===== config.mk =====
export PLATFORM = ihp-sg13g2
export DESIGN_NAME = key_repeat_flat
export DESIGN_NICKNAME = d
export VERILOG_FILES = /design/src/rtl/key_repeat_pkg.sv /design/src/rtl/key_repeat_if.sv /design/src/rtl/key_repeat_chan.sv /design/src/rtl/key_repeat.sv /design/src/flat_wrapper.sv
export SDC_FILE = /design/constraint.sdc
export NUM_CORES = 1
export LEC_CHECK = 0
export BUFFER_PORTS_ARGS = -buffer_cell sg13g2_buf_2
export CORE_ASPECT_RATIO = 0.5
export CORE_MARGIN = 24
export CORE_UTILIZATION = 56
export DETAILED_ROUTE_END_ITERATION = 7
export GPL_ROUTABILITY_DRIVEN = 1
export PLACE_DENSITY = 0.83
export SYNTH_ARGS = -nofsm -noshare
export SYNTH_HDL_FRONTEND = slang
export SYNTH_SLANG_ARGS = --single-unit

===== constraint.sdc =====
create_clock -name Clk -period 3 [get_ports Clk]
set_clock_uncertainty 0.1 [all_clocks]
set_input_delay 0.45 -clock Clk [delete_from_list [all_inputs] [get_ports Clk]]
set_output_delay 0.45 -clock Clk [all_outputs]
set_load 0.01 [all_outputs]

===== src/rtl/key_repeat_pkg.sv =====
// Shared event-type codes, per-key FSM states and pending-bit layout
// for the key auto-repeat path.
package key_pkg;

   localparam logic [1:0] EV_NONE  = 2'b00;
   localparam logic [1:0] EV_PRESS = 2'b01;
   localparam logic [1:0] EV_RPT   = 2'b10;
   localparam logic [1:0] EV_REL   = 2'b11;

   typedef enum logic [1:0] {
      KS_IDLE = 2'd0,
      KS_HOLD = 2'd1,
      KS_RPT  = 2'd2
   } key_state_t;

   // Bit positions inside a key's 3-bit pending vector
   localparam int P_PRESS = 0;
   localparam int P_RPT   = 1;
   localparam int P_REL   = 2;

   // Highest-priority event within one key: press > repeat > release
   function automatic logic [1:0] pend_type(input logic [2:0] pend);
      if (pend[P_PRESS])    return EV_PRESS;
      else if (pend[P_RPT]) return EV_RPT;
      else if (pend[P_REL]) return EV_REL;
      else                  return EV_NONE;
   endfunction

endpackage


===== src/rtl/key_repeat_if.sv =====
// Valid/ready event port carrying key index and event type.
interface key_repeat_if;
   logic       EvValid;
   logic [3:0] EvKey;
   logic [1:0] EvType;
   logic       EvReady;

   modport master (output EvValid, output EvKey, output EvType, input EvReady);
   modport slave  (input EvValid, input EvKey, input EvType, output EvReady);
endinterface


===== src/rtl/key_repeat_chan.sv =====
// One key: edge detect, IDLE/HOLD/RPT typematic FSM and the three
// pending-event bits with coalescing detection.
module key_repeat_chan
   import key_pkg::*;
#(
   parameter int unsigned          CNT_W     = 24,
   parameter logic [CNT_W-1:0]     DELAY_CYC = CNT_W'(5000000),
   parameter logic [CNT_W-1:0]     RATE_CYC  = CNT_W'(1000000)
) (
   input  logic       Clk,
   input  logic       Rst,
   input  logic       key_clean,
   input  logic       en_repeat,
   input  logic [2:0] clr,
   output logic [2:0] pend,
   output logic       ovr_pulse
);

   localparam logic [CNT_W-1:0] DELAY_TC = DELAY_CYC - CNT_W'(1);
   localparam logic [CNT_W-1:0] RATE_TC  = RATE_CYC - CNT_W'(1);

   logic             prev;
   key_state_t       state;
   logic [CNT_W-1:0] cnt;
   logic             rise, fall;
   logic [2:0]       set;

   assign rise = key_clean & ~prev;
   assign fall = ~key_clean & prev;

   always_comb begin
      // NOTE: every always_comb output gets a default first so no path can infer a latch.
      set          = '0;
      set[P_PRESS] = rise;
      set[P_REL]   = fall;
      // A release on the same edge as a terminal count suppresses that repeat
      set[P_RPT]   = !fall && en_repeat &&
                     ((state == KS_HOLD && cnt == DELAY_TC) ||
                      (state == KS_RPT  && cnt == RATE_TC));
      ovr_pulse    = |(set & pend & ~clr);
   end

   always_ff @(posedge Clk or posedge Rst) begin
      // NOTE: sequential state uses non-blocking assignments so every register samples pre-edge values.
      if (Rst) begin
         prev  <= 1'b0;
         state <= KS_IDLE;
         cnt   <= '0;
         pend  <= '0;
      end else begin
         prev <= key_clean;
         // Set beats a same-cycle clear: the bit stays pending
         pend <= (pend & ~clr) | set;
         if (fall) begin
            state <= KS_IDLE;
            cnt   <= '0;
         end else begin
            unique case (state)
               KS_IDLE: if (rise) begin
                  state <= KS_HOLD;
                  cnt   <= '0;
               end
               KS_HOLD: if (en_repeat) begin
                  if (cnt == DELAY_TC) begin
                     state <= KS_RPT;
                     cnt   <= '0;
                  end else begin
                     cnt <= cnt + CNT_W'(1);
                  end
               end
               KS_RPT: if (en_repeat) begin
                  if (cnt == RATE_TC) cnt <= '0;
                  else                cnt <= cnt + CNT_W'(1);
               end
               default: begin
                  state <= KS_IDLE;
                  cnt   <= '0;
               end
            endcase
         end
      end
   end

endmodule


===== src/rtl/key_repeat.sv =====
// Per-key typematic channels feeding a fixed-priority arbiter and a
// single registered valid/ready event output with sticky overrun.
module key_repeat
   import key_pkg::*;
#(
   parameter int unsigned      NKEYS     = 4,
   parameter int unsigned      CNT_W     = 24,
   parameter logic [CNT_W-1:0] DELAY_CYC = CNT_W'(5000000),
   parameter logic [CNT_W-1:0] RATE_CYC  = CNT_W'(1000000)
) (
   input  logic             Clk,
   input  logic             Rst,
   input  logic [NKEYS-1:0] KeyClean,
   input  logic [NKEYS-1:0] EnRepeat,
   key_repeat_if.master     ev,
   output logic             Overrun
);

   logic [2:0]       pend [NKEYS];
   logic [2:0]       clr  [NKEYS];
   logic [NKEYS-1:0] ovr;
   logic             load, found;
   logic [3:0]       sel_key;
   logic [1:0]       sel_type;

   for (genvar k = 0; k < NKEYS; k++) begin : g_chan
      key_repeat_chan #(
         .CNT_W     (CNT_W),
         .DELAY_CYC (DELAY_CYC),
         .RATE_CYC  (RATE_CYC)
      ) u_chan (
         .Clk       (Clk),
         .Rst       (Rst),
         .key_clean (KeyClean[k]),
         .en_repeat (EnRepeat[k]),
         .clr       (clr[k]),
         .pend      (pend[k]),
         .ovr_pulse (ovr[k])
      );
   end

   // Scan downward so the lowest pending key index wins
   always_comb begin
      found    = 1'b0;
      sel_key  = '0;
      sel_type = EV_NONE;
      for (int k = NKEYS - 1; k >= 0; k--) begin
         if (|pend[k]) begin
            found    = 1'b1;
            sel_key  = 4'(k);
            sel_type = pend_type(pend[k]);
         end
      end
      load = !ev.EvValid || ev.EvReady;
      for (int k = 0; k < NKEYS; k++) begin
         clr[k] = '0;
         if (load && found && sel_key == 4'(k)) begin
            clr[k][P_PRESS] = (sel_type == EV_PRESS);
            clr[k][P_RPT]   = (sel_type == EV_RPT);
            clr[k][P_REL]   = (sel_type == EV_REL);
         end
      end
   end

   always_ff @(posedge Clk or posedge Rst) begin
      if (Rst) begin
         ev.EvValid <= 1'b0;
         ev.EvKey   <= '0;
         ev.EvType  <= EV_NONE;
         Overrun    <= 1'b0;
      end else begin
         if (load) begin
            ev.EvValid <= found;
            if (found) begin
               ev.EvKey  <= sel_key;
               ev.EvType <= sel_type;
            end
         end
         Overrun <= Overrun | (|ovr);
      end
   end

endmodule


===== src/flat_wrapper.sv =====
// flat-port wrapper written by rule: the top's interface ports become plain ports
module key_repeat_flat import key_pkg::*;
#(
   parameter int unsigned      NKEYS     = 4,
   parameter int unsigned      CNT_W     = 24,
   parameter logic [CNT_W-1:0] DELAY_CYC = CNT_W'(5000000),
   parameter logic [CNT_W-1:0] RATE_CYC  = CNT_W'(1000000)
)
  (Clk, Rst, KeyClean, EnRepeat, Overrun, ev_EvValid, ev_EvKey, ev_EvType, ev_EvReady);
  key_repeat_if ev_i ();
  input  logic Clk;
  input  logic Rst;
  input  logic [NKEYS-1:0] KeyClean;
  input  logic [NKEYS-1:0] EnRepeat;
  output logic Overrun;
  output wire logic [$bits(ev_i.EvValid)-1:0] ev_EvValid;
  output wire logic [$bits(ev_i.EvKey)-1:0] ev_EvKey;
  output wire logic [$bits(ev_i.EvType)-1:0] ev_EvType;
  input wire logic [$bits(ev_i.EvReady)-1:0] ev_EvReady;
  assign ev_EvValid = ev_i.EvValid;
  assign ev_EvKey = ev_i.EvKey;
  assign ev_EvType = ev_i.EvType;
  assign ev_i.EvReady = ev_EvReady;
  key_repeat #(.NKEYS(NKEYS), .CNT_W(CNT_W), .DELAY_CYC(DELAY_CYC), .RATE_CYC(RATE_CYC)) u_core (.Clk(Clk), .Rst(Rst), .KeyClean(KeyClean), .EnRepeat(EnRepeat), .ev(ev_i), .Overrun(Overrun));
endmodule

; ---- Word-level counts from Yosys, hierarchy flattened
; Cells that the tools add are included.
; W data, S select, Z words.
[classes]
n_lt_le_gt_ge = 0
n_eq_ne = 42
n_shift = 0
mux = 76
bitwise = 37
addsub = 4
n_div = 0
n_reduce_logical = 50
multipliers = 0
[op_table]
columns = op, n
row1 = $mux W24, 24
row2 = $pmux W24 S3, 4
row3 = $add A24 B1 Y24 const B, 4
row4 = $eq A24 B20 Y1 const B, 4
row5 = $eq A24 B23 Y1 const B, 4
row6 = $mux W2, 36
row7 = $and A3 B3 Y3, 12
row8 = $ne A3 B3 Y1 const B, 12
row9 = $pmux W2 S3, 4
row10 = $logic_and A1 B1 Y1, 21
row11 = $eq A2 B2 Y1 const B, 8
row12 = $reduce_and A4 Y1, 4
row13 = $eq A2 B1 Y1 const B, 6
row14 = $mux W3, 4
row15 = $ne A3 B2 Y1 const B, 4
row16 = $not A3 Y3, 4
row17 = $or A3 B3 Y3, 4
row18 = $reduce_and A3 Y1, 4
row19 = $reduce_or A12 Y1, 1
row20 = $reduce_or A3 Y1, 4
row21 = $and A1 B1 Y1, 8
row22 = $logic_not A2 Y1, 4
row23 = $ne A2 B2 Y1 const B, 4
row24 = $not A1 Y1, 8
row25 = other kinds (6), 17
[totals]
mem_bits_ro = 0
latchBits = 0
reg_bits = 128
ram_bits = 0
in_bits = 11
out_inout_bits = 8
memories = 0
elab_cells = 229

; ---- Logic depth before layout (Yosys ltp)
; Gate-level depths: netlist of run 1.
[logic_depth]
depth_word = 13
mapped_depth = 10
depth_no_buf = 7

; ---- Hierarchy
; Synthesis of run 1 repeated with hierarchy kept, for this count alone.
[hier_totals]
hier_cells = 875
area_unflattened_um2 = 13720.1
[by_module_without_submodules]
columns = mod, seq_area_each_um2, instances, area_each_um2, cells_each
row1 = key_repeat_chan at u_core.g_chan[1].u_chan ..., 1469.7, 2, 3358.4, 213
row2 = key_repeat_chan at u_core.g_chan[0].u_chan, 1469.7, 1, 3068.1, 191
row3 = key_repeat_chan at u_core.g_chan[3].u_chan, 1469.7, 1, 2982.8, 186
row4 = key_repeat, 293.9, 1, 952.5, 72

; ---- Worst setup path after synthesis of run 1
; OpenSTA, ideal clock, no wires.
[synth_timing]
path_type = input-to-reg
start = in EnRepeat[1]
end = reg u_core.g_chan[1].u_chan.cnt[23]
setup_time_ns = 0.122
cell_stages = 8
path_slack_ns = 1.339
t_arrival_ns = 1.439
required_ns = 2.778
n_path_buf = 1
cell_sequence = buf_1 > nand2_1 > and2_1 > a21o_1 > nor4_1 > nand4_1 > xor2_1 > nor2_1
[synth_via]
elab_chain_cells = 2
word_cells_on_any_way = 3
cone_classes = 2 x eq/ne / 1 x reduce/logical
[synth_lines]
columns = element, line
row1 = from (decl), flat_wrapper.sv:14  ; input logic [NKEYS-1:0] EnRepeat;
row2 = $ne A3 B3 Y1 (no line), n/a
row3 = $reduce_and A3 Y1 (no line) *, n/a
row4 = to (signal assigned), key_repeat_chan.sv:68  ; cnt <= cnt + CNT_W'(1);
row5 = to (signal assigned), key_repeat_chan.sv:73  ; else cnt <= cnt + CNT_W'(1);
row6 = to (decl), key_repeat_chan.sv:24  ; logic [CNT_W-1:0] cnt;
; Mark *: on every way between the ends. The rest lies on a longest branch, timed or not.
; A chain may end at the register's enable or synchronous reset.

; ---- Final worst setup path of run 1
[layout_timing]
start = reg u_core.g_chan[0].u_chan.cnt[0]
end = reg u_core.g_chan[0].u_chan.cnt[18]
[layout_via]
elab_chain_cells = 5
word_cells_on_any_way = 9
cone_classes = 1 x add/sub / 2 x eq/ne / 6 x mux
[layout_lines]
columns = element, line
row1 = from (decl), key_repeat_chan.sv:24
row2 = from (signal assigned), key_repeat_chan.sv:68
row3 = from (signal assigned), key_repeat_chan.sv:73
row4 = $add A24 B1 Y24 (tied with other cells), "key_repeat_chan.sv:68, key_repeat_chan.sv:73"
row5 = "$mux W24, on equally long branches", "key_repeat_chan.sv:72, key_repeat_chan.sv:64"
row6 = "$mux W24, on equally long branches", "key_repeat_chan.sv:71, key_repeat_chan.sv:63"
row7 = $pmux W24 S3 *, key_repeat_chan.sv:58  ; unique case (state)
row8 = $mux W24 *, key_repeat_chan.sv:54  ; if (fall) begin
; Mark *: on every way between the ends. The rest lies on a longest branch, timed or not. The select of a mux whose other input is x is not followed.

==> run metrics, run 1 <==
# Max-Cap Violations 0; Clock power frac approximately 44%; Crit. End Element flop; share of post-route cells with drive strength above 1 8.362%; Syn Inst Count just over 800; Period minus WS final 1789 ps; top cell type's share of synthesized area slightly below 50%; max-fanout violation count 1; cts repair resizes 0; Remaining DRCs 0; Syn Area/Cell 15.72 um^2; Seq/Total Area, Yosys just under 50%; leakage power 557.3 nW; Synth area leader dfrbpq_1; Tcrit/Tclk final 59.65%; via count of the first global-routing pass 5,825; peak supply drop around 5.2 mV; GP Congestion around 0.46; post-route setup TNS 0 ps; RR Endpoint u_core.g_chan[0].u_chan.cnt[18]$_DFFE_PP0P_; die span in x about 260 um; Net Switching about 910 uW; most frequent cells in the layout dfrbpq_1, nor2_1, nand2_1, xor2_1, nand3_1; full die area 40,480 um^2; hold depth 1; Die H 154.8 um; combinational power share 6.9%; Worst-Margin Slew 428.0 ps; clk sinks 126; Cell variety after synth 36; PortBufs 16; Cell Pwr Density ~350 nW/um^2; # diodes 0; top cells by area, synth dfrbpq_1, nor2_1, xor2_1; pin count of the biggest net entering global routing 17; io pins 19; tap cells 0; outcome complete, but fails checks; # setup viols final 0; synth warn 1; number of CTS-inserted buffers roughly 50; TritonRoute pass-1 iters 5; Final Hold Fails 0; Syn-to-layout area delta 12.33%; nets@finish 884; CTS root buffer buf_8; HPWL after DPL 14.47 mm; first-pass GRT wire length about 35 mm; grt total ovfl 0; Netlist Area Pre-Place 12,770 um^2; vias per cell 6.686; Final Util 65.94%; slack of the critical path 1211 ps; failing checks fanout limit; WHS between 90 and 100 ps; initial antenna violation count 0; H-tree levels 5; max frequency 0.5588 GHz; commonest non-fill, non-tap cell in the layout dfrbpq_1; Clock transition at path regs 20 ps; worst rel slew slack 82.93%; RSZ-0062 raised after global routing no; worst-path fanout max 6; Placeable Area 21,750 um^2; critical path required time between 3000 and 4000 ps; critical path class reg2reg; CP arrival 1920 ps; initial core utilization 58.70%; routed vias between 5,000 and 6,000; Antenna Violating Nets Remaining 0; Post-CTS Setup Bufs 0; start point of the worst min-delay path KeyClean[3]; fin. max-slew vios 0; Seq pwr share between 40% and 50%; All-Layer GR Usage ~7.0%; R2R Path Start u_core.g_chan[0].u_chan.cnt[0]$_DFFE_PP0P_; flop-to-flop setup slack approximately 1200 ps; worst min path class in2reg; ys flop type dfrbpq_1; Max clock buf depth 3; Reg2Reg Depth 7; sw frac between 15 and 20%; Cell Int Power about 4 mW; Clock Latency Late Sink between 300 and 400 ps; Hold EP u_core.g_chan[3].u_chan.prev$_DFF_PP0_; CTS tree built; DRT iter0 DRCs 472; hold_buf cts 0; crit start category flop; Site Rows 27; Tot Pwr 5.000 mW; Avg WL per Cell 23.62 um; Yosys reg bits 126; WL final 20.62 mm; pre-CTS WS 1001 ps
==> per-stage QoR <==
step | instances | area (um^2)
after floorplan | 813 | 12780
after global placement | 822 | 12830
after detailed placement | 822 | 12830
after CTS | 873 | 14340
after global routing | 873 | 14340
final | 873 | 14340
==> registers in the layout, summed over array words and instances, names as in the netlist <==
| signal | cells |
|---|---|
| u_core.g_chan.u_chan.prev | 4 |
| u_core.g_chan.u_chan.pend | 12 |
| u_core.g_chan.u_chan.state | 8 |
| u_core.ev.EvType | 2 |
| u_core.g_chan.u_chan.cnt | 96 |
| u_core.ev.EvKey | 2 |
| u_core.Overrun | 1 |
| u_core.ev.EvValid | 1 |
==> Yosys cell counts (16+ instances only) <==
| cell type | n |
|---|---|
| inv_1 | 24 |
| dfrbpq_1 | 126 |
| xnor2_1 | 29 |
| buf_1 | 29 |
| xor2_1 | 50 |
| nand2_1 | 75 |
| nor2b_1 | 19 |
| nor3_1 | 22 |
| a21oi_1 | 32 |
| nand2b_1 | 29 |
| nand4_1 | 31 |
| nor2_1 | 118 |
| nor4_1 | 16 |
| nand3_1 | 49 |
| o21ai_1 | 42 |
| or2_1 | 17 |
| and3_1 | 19 |
| and2_1 | 18 |
==> critical path: stages, from the launching register on <==
cell	delay, ps
dfrbpq_1	230
and4_1	240
and4_1	200
nand3_1	240
nor3_1	280
nand3_1	170
xor2_1	130
nor2_1	70
==> layer usage <==
layer	share of wire (%)	vias up	wire (um)	GRT usage (%)
Metal1	-	2966	-	-
Metal2	53	2680	10880	18.41
Metal3	43	188	8811	10.46
Metal4	4.4	3	899	0.1084
Metal5	0.11	-	22	0
==> cell type report <==
class	instances	area [um^2]
sequential	126	6173
tie	2	14.52
inverter	24	130.6
clock inverter	2	10.89
multi-input combinational	620	6118
timing repair buffer	50	391.9
clock buffer	49	1504
fill	1023	7408
==> worst max-delay path by stage <==
stage / startpoint / to / slack, ps / depth (start not counted)
floorplan: Rst / u_core.Overrun$_DFF_PP0_ / 90 / 1
global placement: KeyClean[1] / u_core.g_chan[1].u_chan.cnt[23]$_DFFE_PP0P_ / 1080 / 8
detailed placement: KeyClean[1] / u_core.g_chan[1].u_chan.cnt[23]$_DFFE_PP0P_ / 1000 / 8
CTS: u_core.g_chan[0].u_chan.cnt[0]$_DFFE_PP0P_ / u_core.g_chan[0].u_chan.cnt[18]$_DFFE_PP0P_ / 1220 / 7
global route: u_core.g_chan[0].u_chan.cnt[0]$_DFFE_PP0P_ / u_core.g_chan[0].u_chan.cnt[23]$_DFFE_PP0P_ / 1050 / 7
finish: u_core.g_chan[0].u_chan.cnt[0]$_DFFE_PP0P_ / u_core.g_chan[0].u_chan.cnt[18]$_DFFE_PP0P_ / 1210 / 7
==> cell families after synthesis <==
family	synth area share, %
XOR/XNOR	8.981
AND/OR/NAND/NOR	31.25
other	0.05684
flip-flops	48.35
AO/OA/AOI/OAI	7.118
buffers and inverters	3.681
multiplexers	0.5684
==> power groups by stage <==
stage	registers (mW)	logic, mW	clock network, mW
floorplan	2.45	0.285	0
global placement	2.46	0.329	0
detailed placement	2.47	0.340	0
CTS	2.45	0.342	2.22
global route	2.46	0.389	2.32
finish	2.45	0.343	2.20
Power figures use the tool's default switching activity.
==> run 2, diff against run 1 <==
--- a/config.mk
+++ b/config.mk
@@ -8,10 +8,10 @@
 export BUFFER_PORTS_ARGS = -buffer_cell sg13g2_buf_2
 export CORE_ASPECT_RATIO = 0.5
 export CORE_MARGIN = 24
-export CORE_UTILIZATION = 56
+export CORE_UTILIZATION = 60
 export DETAILED_ROUTE_END_ITERATION = 7
 export GPL_ROUTABILITY_DRIVEN = 1
-export PLACE_DENSITY = 0.83
+export PLACE_DENSITY = 0.85
 export SYNTH_ARGS = -nofsm -noshare
 export SYNTH_HDL_FRONTEND = slang
 export SYNTH_SLANG_ARGS = --single-unit
==> constraint.sdc (replaced) <==
create_clock -name Clk -period 1.9 [get_ports Clk]
set_clock_uncertainty 0.1 [all_clocks]
set_input_delay 0.285 -clock Clk [delete_from_list [all_inputs] [get_ports Clk]]
set_output_delay 0.285 -clock Clk [all_outputs]
set_load 0.01 [all_outputs]
==> run 2 against run 1 <==
Against the previous run:
- the flow still finishes with violations (fanout limit)
- via count increased by 0.38%
- cell count increased by 1.6%
- critical path depth unchanged
- sequential share of layout area decreased by 0.42 points
- die area decreased by 5.0%
==> run metrics, run 2 (synthesized netlist as in run 1, its figures left out) <==
outcome complete, but fails checks (unchanged); failing checks fanout limit (unchanged); WL final 20.68 mm (was 20.62 mm); combined area of the multi-input logic cells 6118 um^2 (unchanged); finished layout cell area 14,480 um^2 (was 14,340 um^2); worst-path fanout max 6 (unchanged); Most flops, register u_core.g_chan.u_chan.cnt (unchanged); Site Rows 26 (was 27); critical path required time 2040 ps (was 3140 ps); HPWL after DPL 14.96 mm (was 14.47 mm); Worst-Margin Slew 411.0 ps (was 428.0 ps); Tcrit/Tclk final 90.89% (was 59.65%); RSZ-0062 raised after global routing no (unchanged); initial core utilization 63.09% (was 58.70%); Cell Int Power 6.462 mW (was 4.087 mW); Placeable Area 20,240 um^2 (was 21,750 um^2); number of CTS-inserted buffers 49 (unchanged); Placed Cells 832 (was 822); clk sinks 126 (unchanged); initial antenna violation count 0 (unchanged); share of post-route cells with drive strength above 1 8.455% (was 8.362%); critical path class reg2reg (unchanged); max frequency 0.5791 GHz (was 0.5588 GHz); Slowest-stage cell, CP nor3_1 (unchanged); FF/Latch Area 6173 um^2 (unchanged); Crit. End Element flop (unchanged); # setup viols final 0 (unchanged); leakage power 458.1 nW (was 557.3 nW); fin. max-slew vios 0 (unchanged); cts repair resizes 0 (unchanged); grt total ovfl 0 (unchanged); # diodes 0 (unchanged); Tot Pwr 7.922 mW (was 5.000 mW); combinational power share 7.1% (was 6.9%); H-tree levels 5 (unchanged); CP arrival 1860 ps (was 1920 ps); full die area 38,440 um^2 (was 40,480 um^2); crit start category flop (unchanged); most frequent cells in the layout dfrbpq_1, nor2_1, nand2_1, xor2_1, nand3_1 (unchanged); Antenna Violating Nets Remaining 0 (unchanged); All-Layer GR Usage 7.456% (was 7.008%); Fillers 879 (was 1,023); post-route setup TNS 0 ps (unchanged); Remaining DRCs 0 (unchanged); DRT iter0 DRCs 460 (was 472); pin count of the biggest net entering global routing 17 (unchanged); CTS tree built (unchanged); peak supply drop 6.825 mV (was 5.180 mV); sw frac 18.42% (was 18.24%); GP Congestion 0.4573 (was 0.4568); Clock Latency Late Sink 360 ps (about the same); worst min path class in2reg (unchanged); Post-CTS Setup Bufs 0 (unchanged); Net Switching 1.459 mW (was 911.7 uW); Clock transition at path regs 30 ps (was 20 ps); via count of the first global-routing pass 5,797 (was 5,825); Top Registers u_core.g_chan.u_chan.cnt: 96 flops, u_core.g_chan.u_chan.pend: 12 flops, u_core.g_chan.u_chan.state: 8 flops (unchanged); Max clock buf depth 3 (unchanged); routed vias 5,859 (was 5,837); flop-to-flop setup slack 170 ps (was 1210 ps); slowest cell delay on critical path 290 ps (was 280 ps); Syn-to-layout area delta 13.44% (was 12.33%); # Max-Cap Violations 0 (unchanged); first-pass GRT wire length 35.16 mm (was 35.05 mm); CP cell instances and4_1 > and4_1 > nand3_1 > nor3_1 > nand3_1 > xor2_1 > nor2_1 (unchanged); commonest non-fill, non-tap cell in the layout dfrbpq_1 (unchanged); Avg WL per Cell 23.32 um (was 23.62 um); Clock power frac 44.0% (was 44.1%); io pins 19 (unchanged); DP Area 12,900 um^2 (was 12,830 um^2); Final Hold Fails 0 (unchanged); CTS root buffer buf_8 (unchanged); max-fanout violation count 1 (unchanged); vias per cell 6.605 (was 6.686); worst rel slew slack 83.61% (was 82.93%); Cell Pwr Density 546.9 nW/um^2 (was 348.6 nW/um^2); Seq pwr share 48.9% (was 49.1%); nets@finish 898 (was 884); Non-Filler Instances 887 (was 873); TritonRoute pass-1 iters 5 (unchanged); tap cells 0 (unchanged); PortBufs 16 (unchanged); Largest register FFs 96 (unchanged); Die H 151.2 um (was 154.8 um); die span in x 254.3 um (was 261.5 um); Period minus WS final 1727 ps (was 1789 ps)
run 2: critical path, delay by kind of cell, from the launching register on:
family,cells,cell delay (ps)
XOR/XNOR,1,120
flip-flops,1,230
AND/OR/NAND/NOR,6,1170
run 2: worst paths after layout:
| check | endpoint | start | depth (start not counted) |
|---|---|---|---|
| worst max-delay path | u_core.g_chan[0].u_chan.cnt[18]$_DFFE_PP0P_ | u_core.g_chan[0].u_chan.cnt[0]$_DFFE_PP0P_ | 7 |
| worst min-delay path | u_core.g_chan[3].u_chan.pend[1]$_DFF_PP0_ | EnRepeat[3] | 3 |
| worst max register to register | u_core.g_chan[0].u_chan.cnt[18]$_DFFE_PP0P_ | u_core.g_chan[0].u_chan.cnt[0]$_DFFE_PP0P_ | 7 |
| worst min register to register | u_core.g_chan[0].u_chan.state[0]$_DFFE_PP0P_ | u_core.g_chan[0].u_chan.state[1]$_DFFE_PP0P_ | 1 |
| max in group asynchronous | u_core.g_chan[3].u_chan.cnt[23]$_DFFE_PP0P_ | Rst | 4 |
| min in group asynchronous | u_core.g_chan[3].u_chan.prev$_DFF_PP0_ | Rst | 2 |
run 2: layer usage:
metal	track usage, %	share of wire [%]	wire [um]	vias up
Metal5	0	0.063	13	-
Metal1	-	-	-	3005
Metal4	0	3.4	694	4
Metal3	11.09	43	8814	170
Metal2	19.91	54	11160	2680
run 2: per-stage QoR:
| stage | setup WS, ps | utilization (%) | hold slack (ps) |
|---|---|---|---|
| 6_report | 173.1 | 71.57 | 55.85 |
| 5_1_grt | 31.43 | 71.57 | 55.51 |
| 4_1_cts | 181.1 | 71.57 | 44.51 |
| 3_5_place_dp | 180.8 | 63.76 | 164.4 |
| 3_3_place_gp | 201.4 | 63.76 | 155.3 |
| 2_1_floorplan | 203.1 | - | 170.3 |
run 2: layout make-up:
class,instances,area share (%)
Inverter,24,0.9144
Tie cell,2,0.1002
Timing Repair Buffer,64,3.670
Sequential cell,126,42.62
Clock inverter,2,0.07516
Clock buffer,49,10.38
Multi-Input combinational cell,620,42.24
run 2: repair_timing:
action,CTS,global route
endpoints found under the setup margin,0,0
endpoints found under the hold margin,4,0
hold buffers,4,0
run 2: power by group through the flow:
stage	Sequential [mW]	Clock (mW)	Combinational [mW]
2_1_floorplan	3.85	0	0.450
3_3_place_gp	3.89	0	0.525
3_5_place_dp	3.90	0	0.543
4_1_cts	3.87	3.50	0.559
5_1_grt	3.89	3.66	0.630
6_report	3.88	3.48	0.565
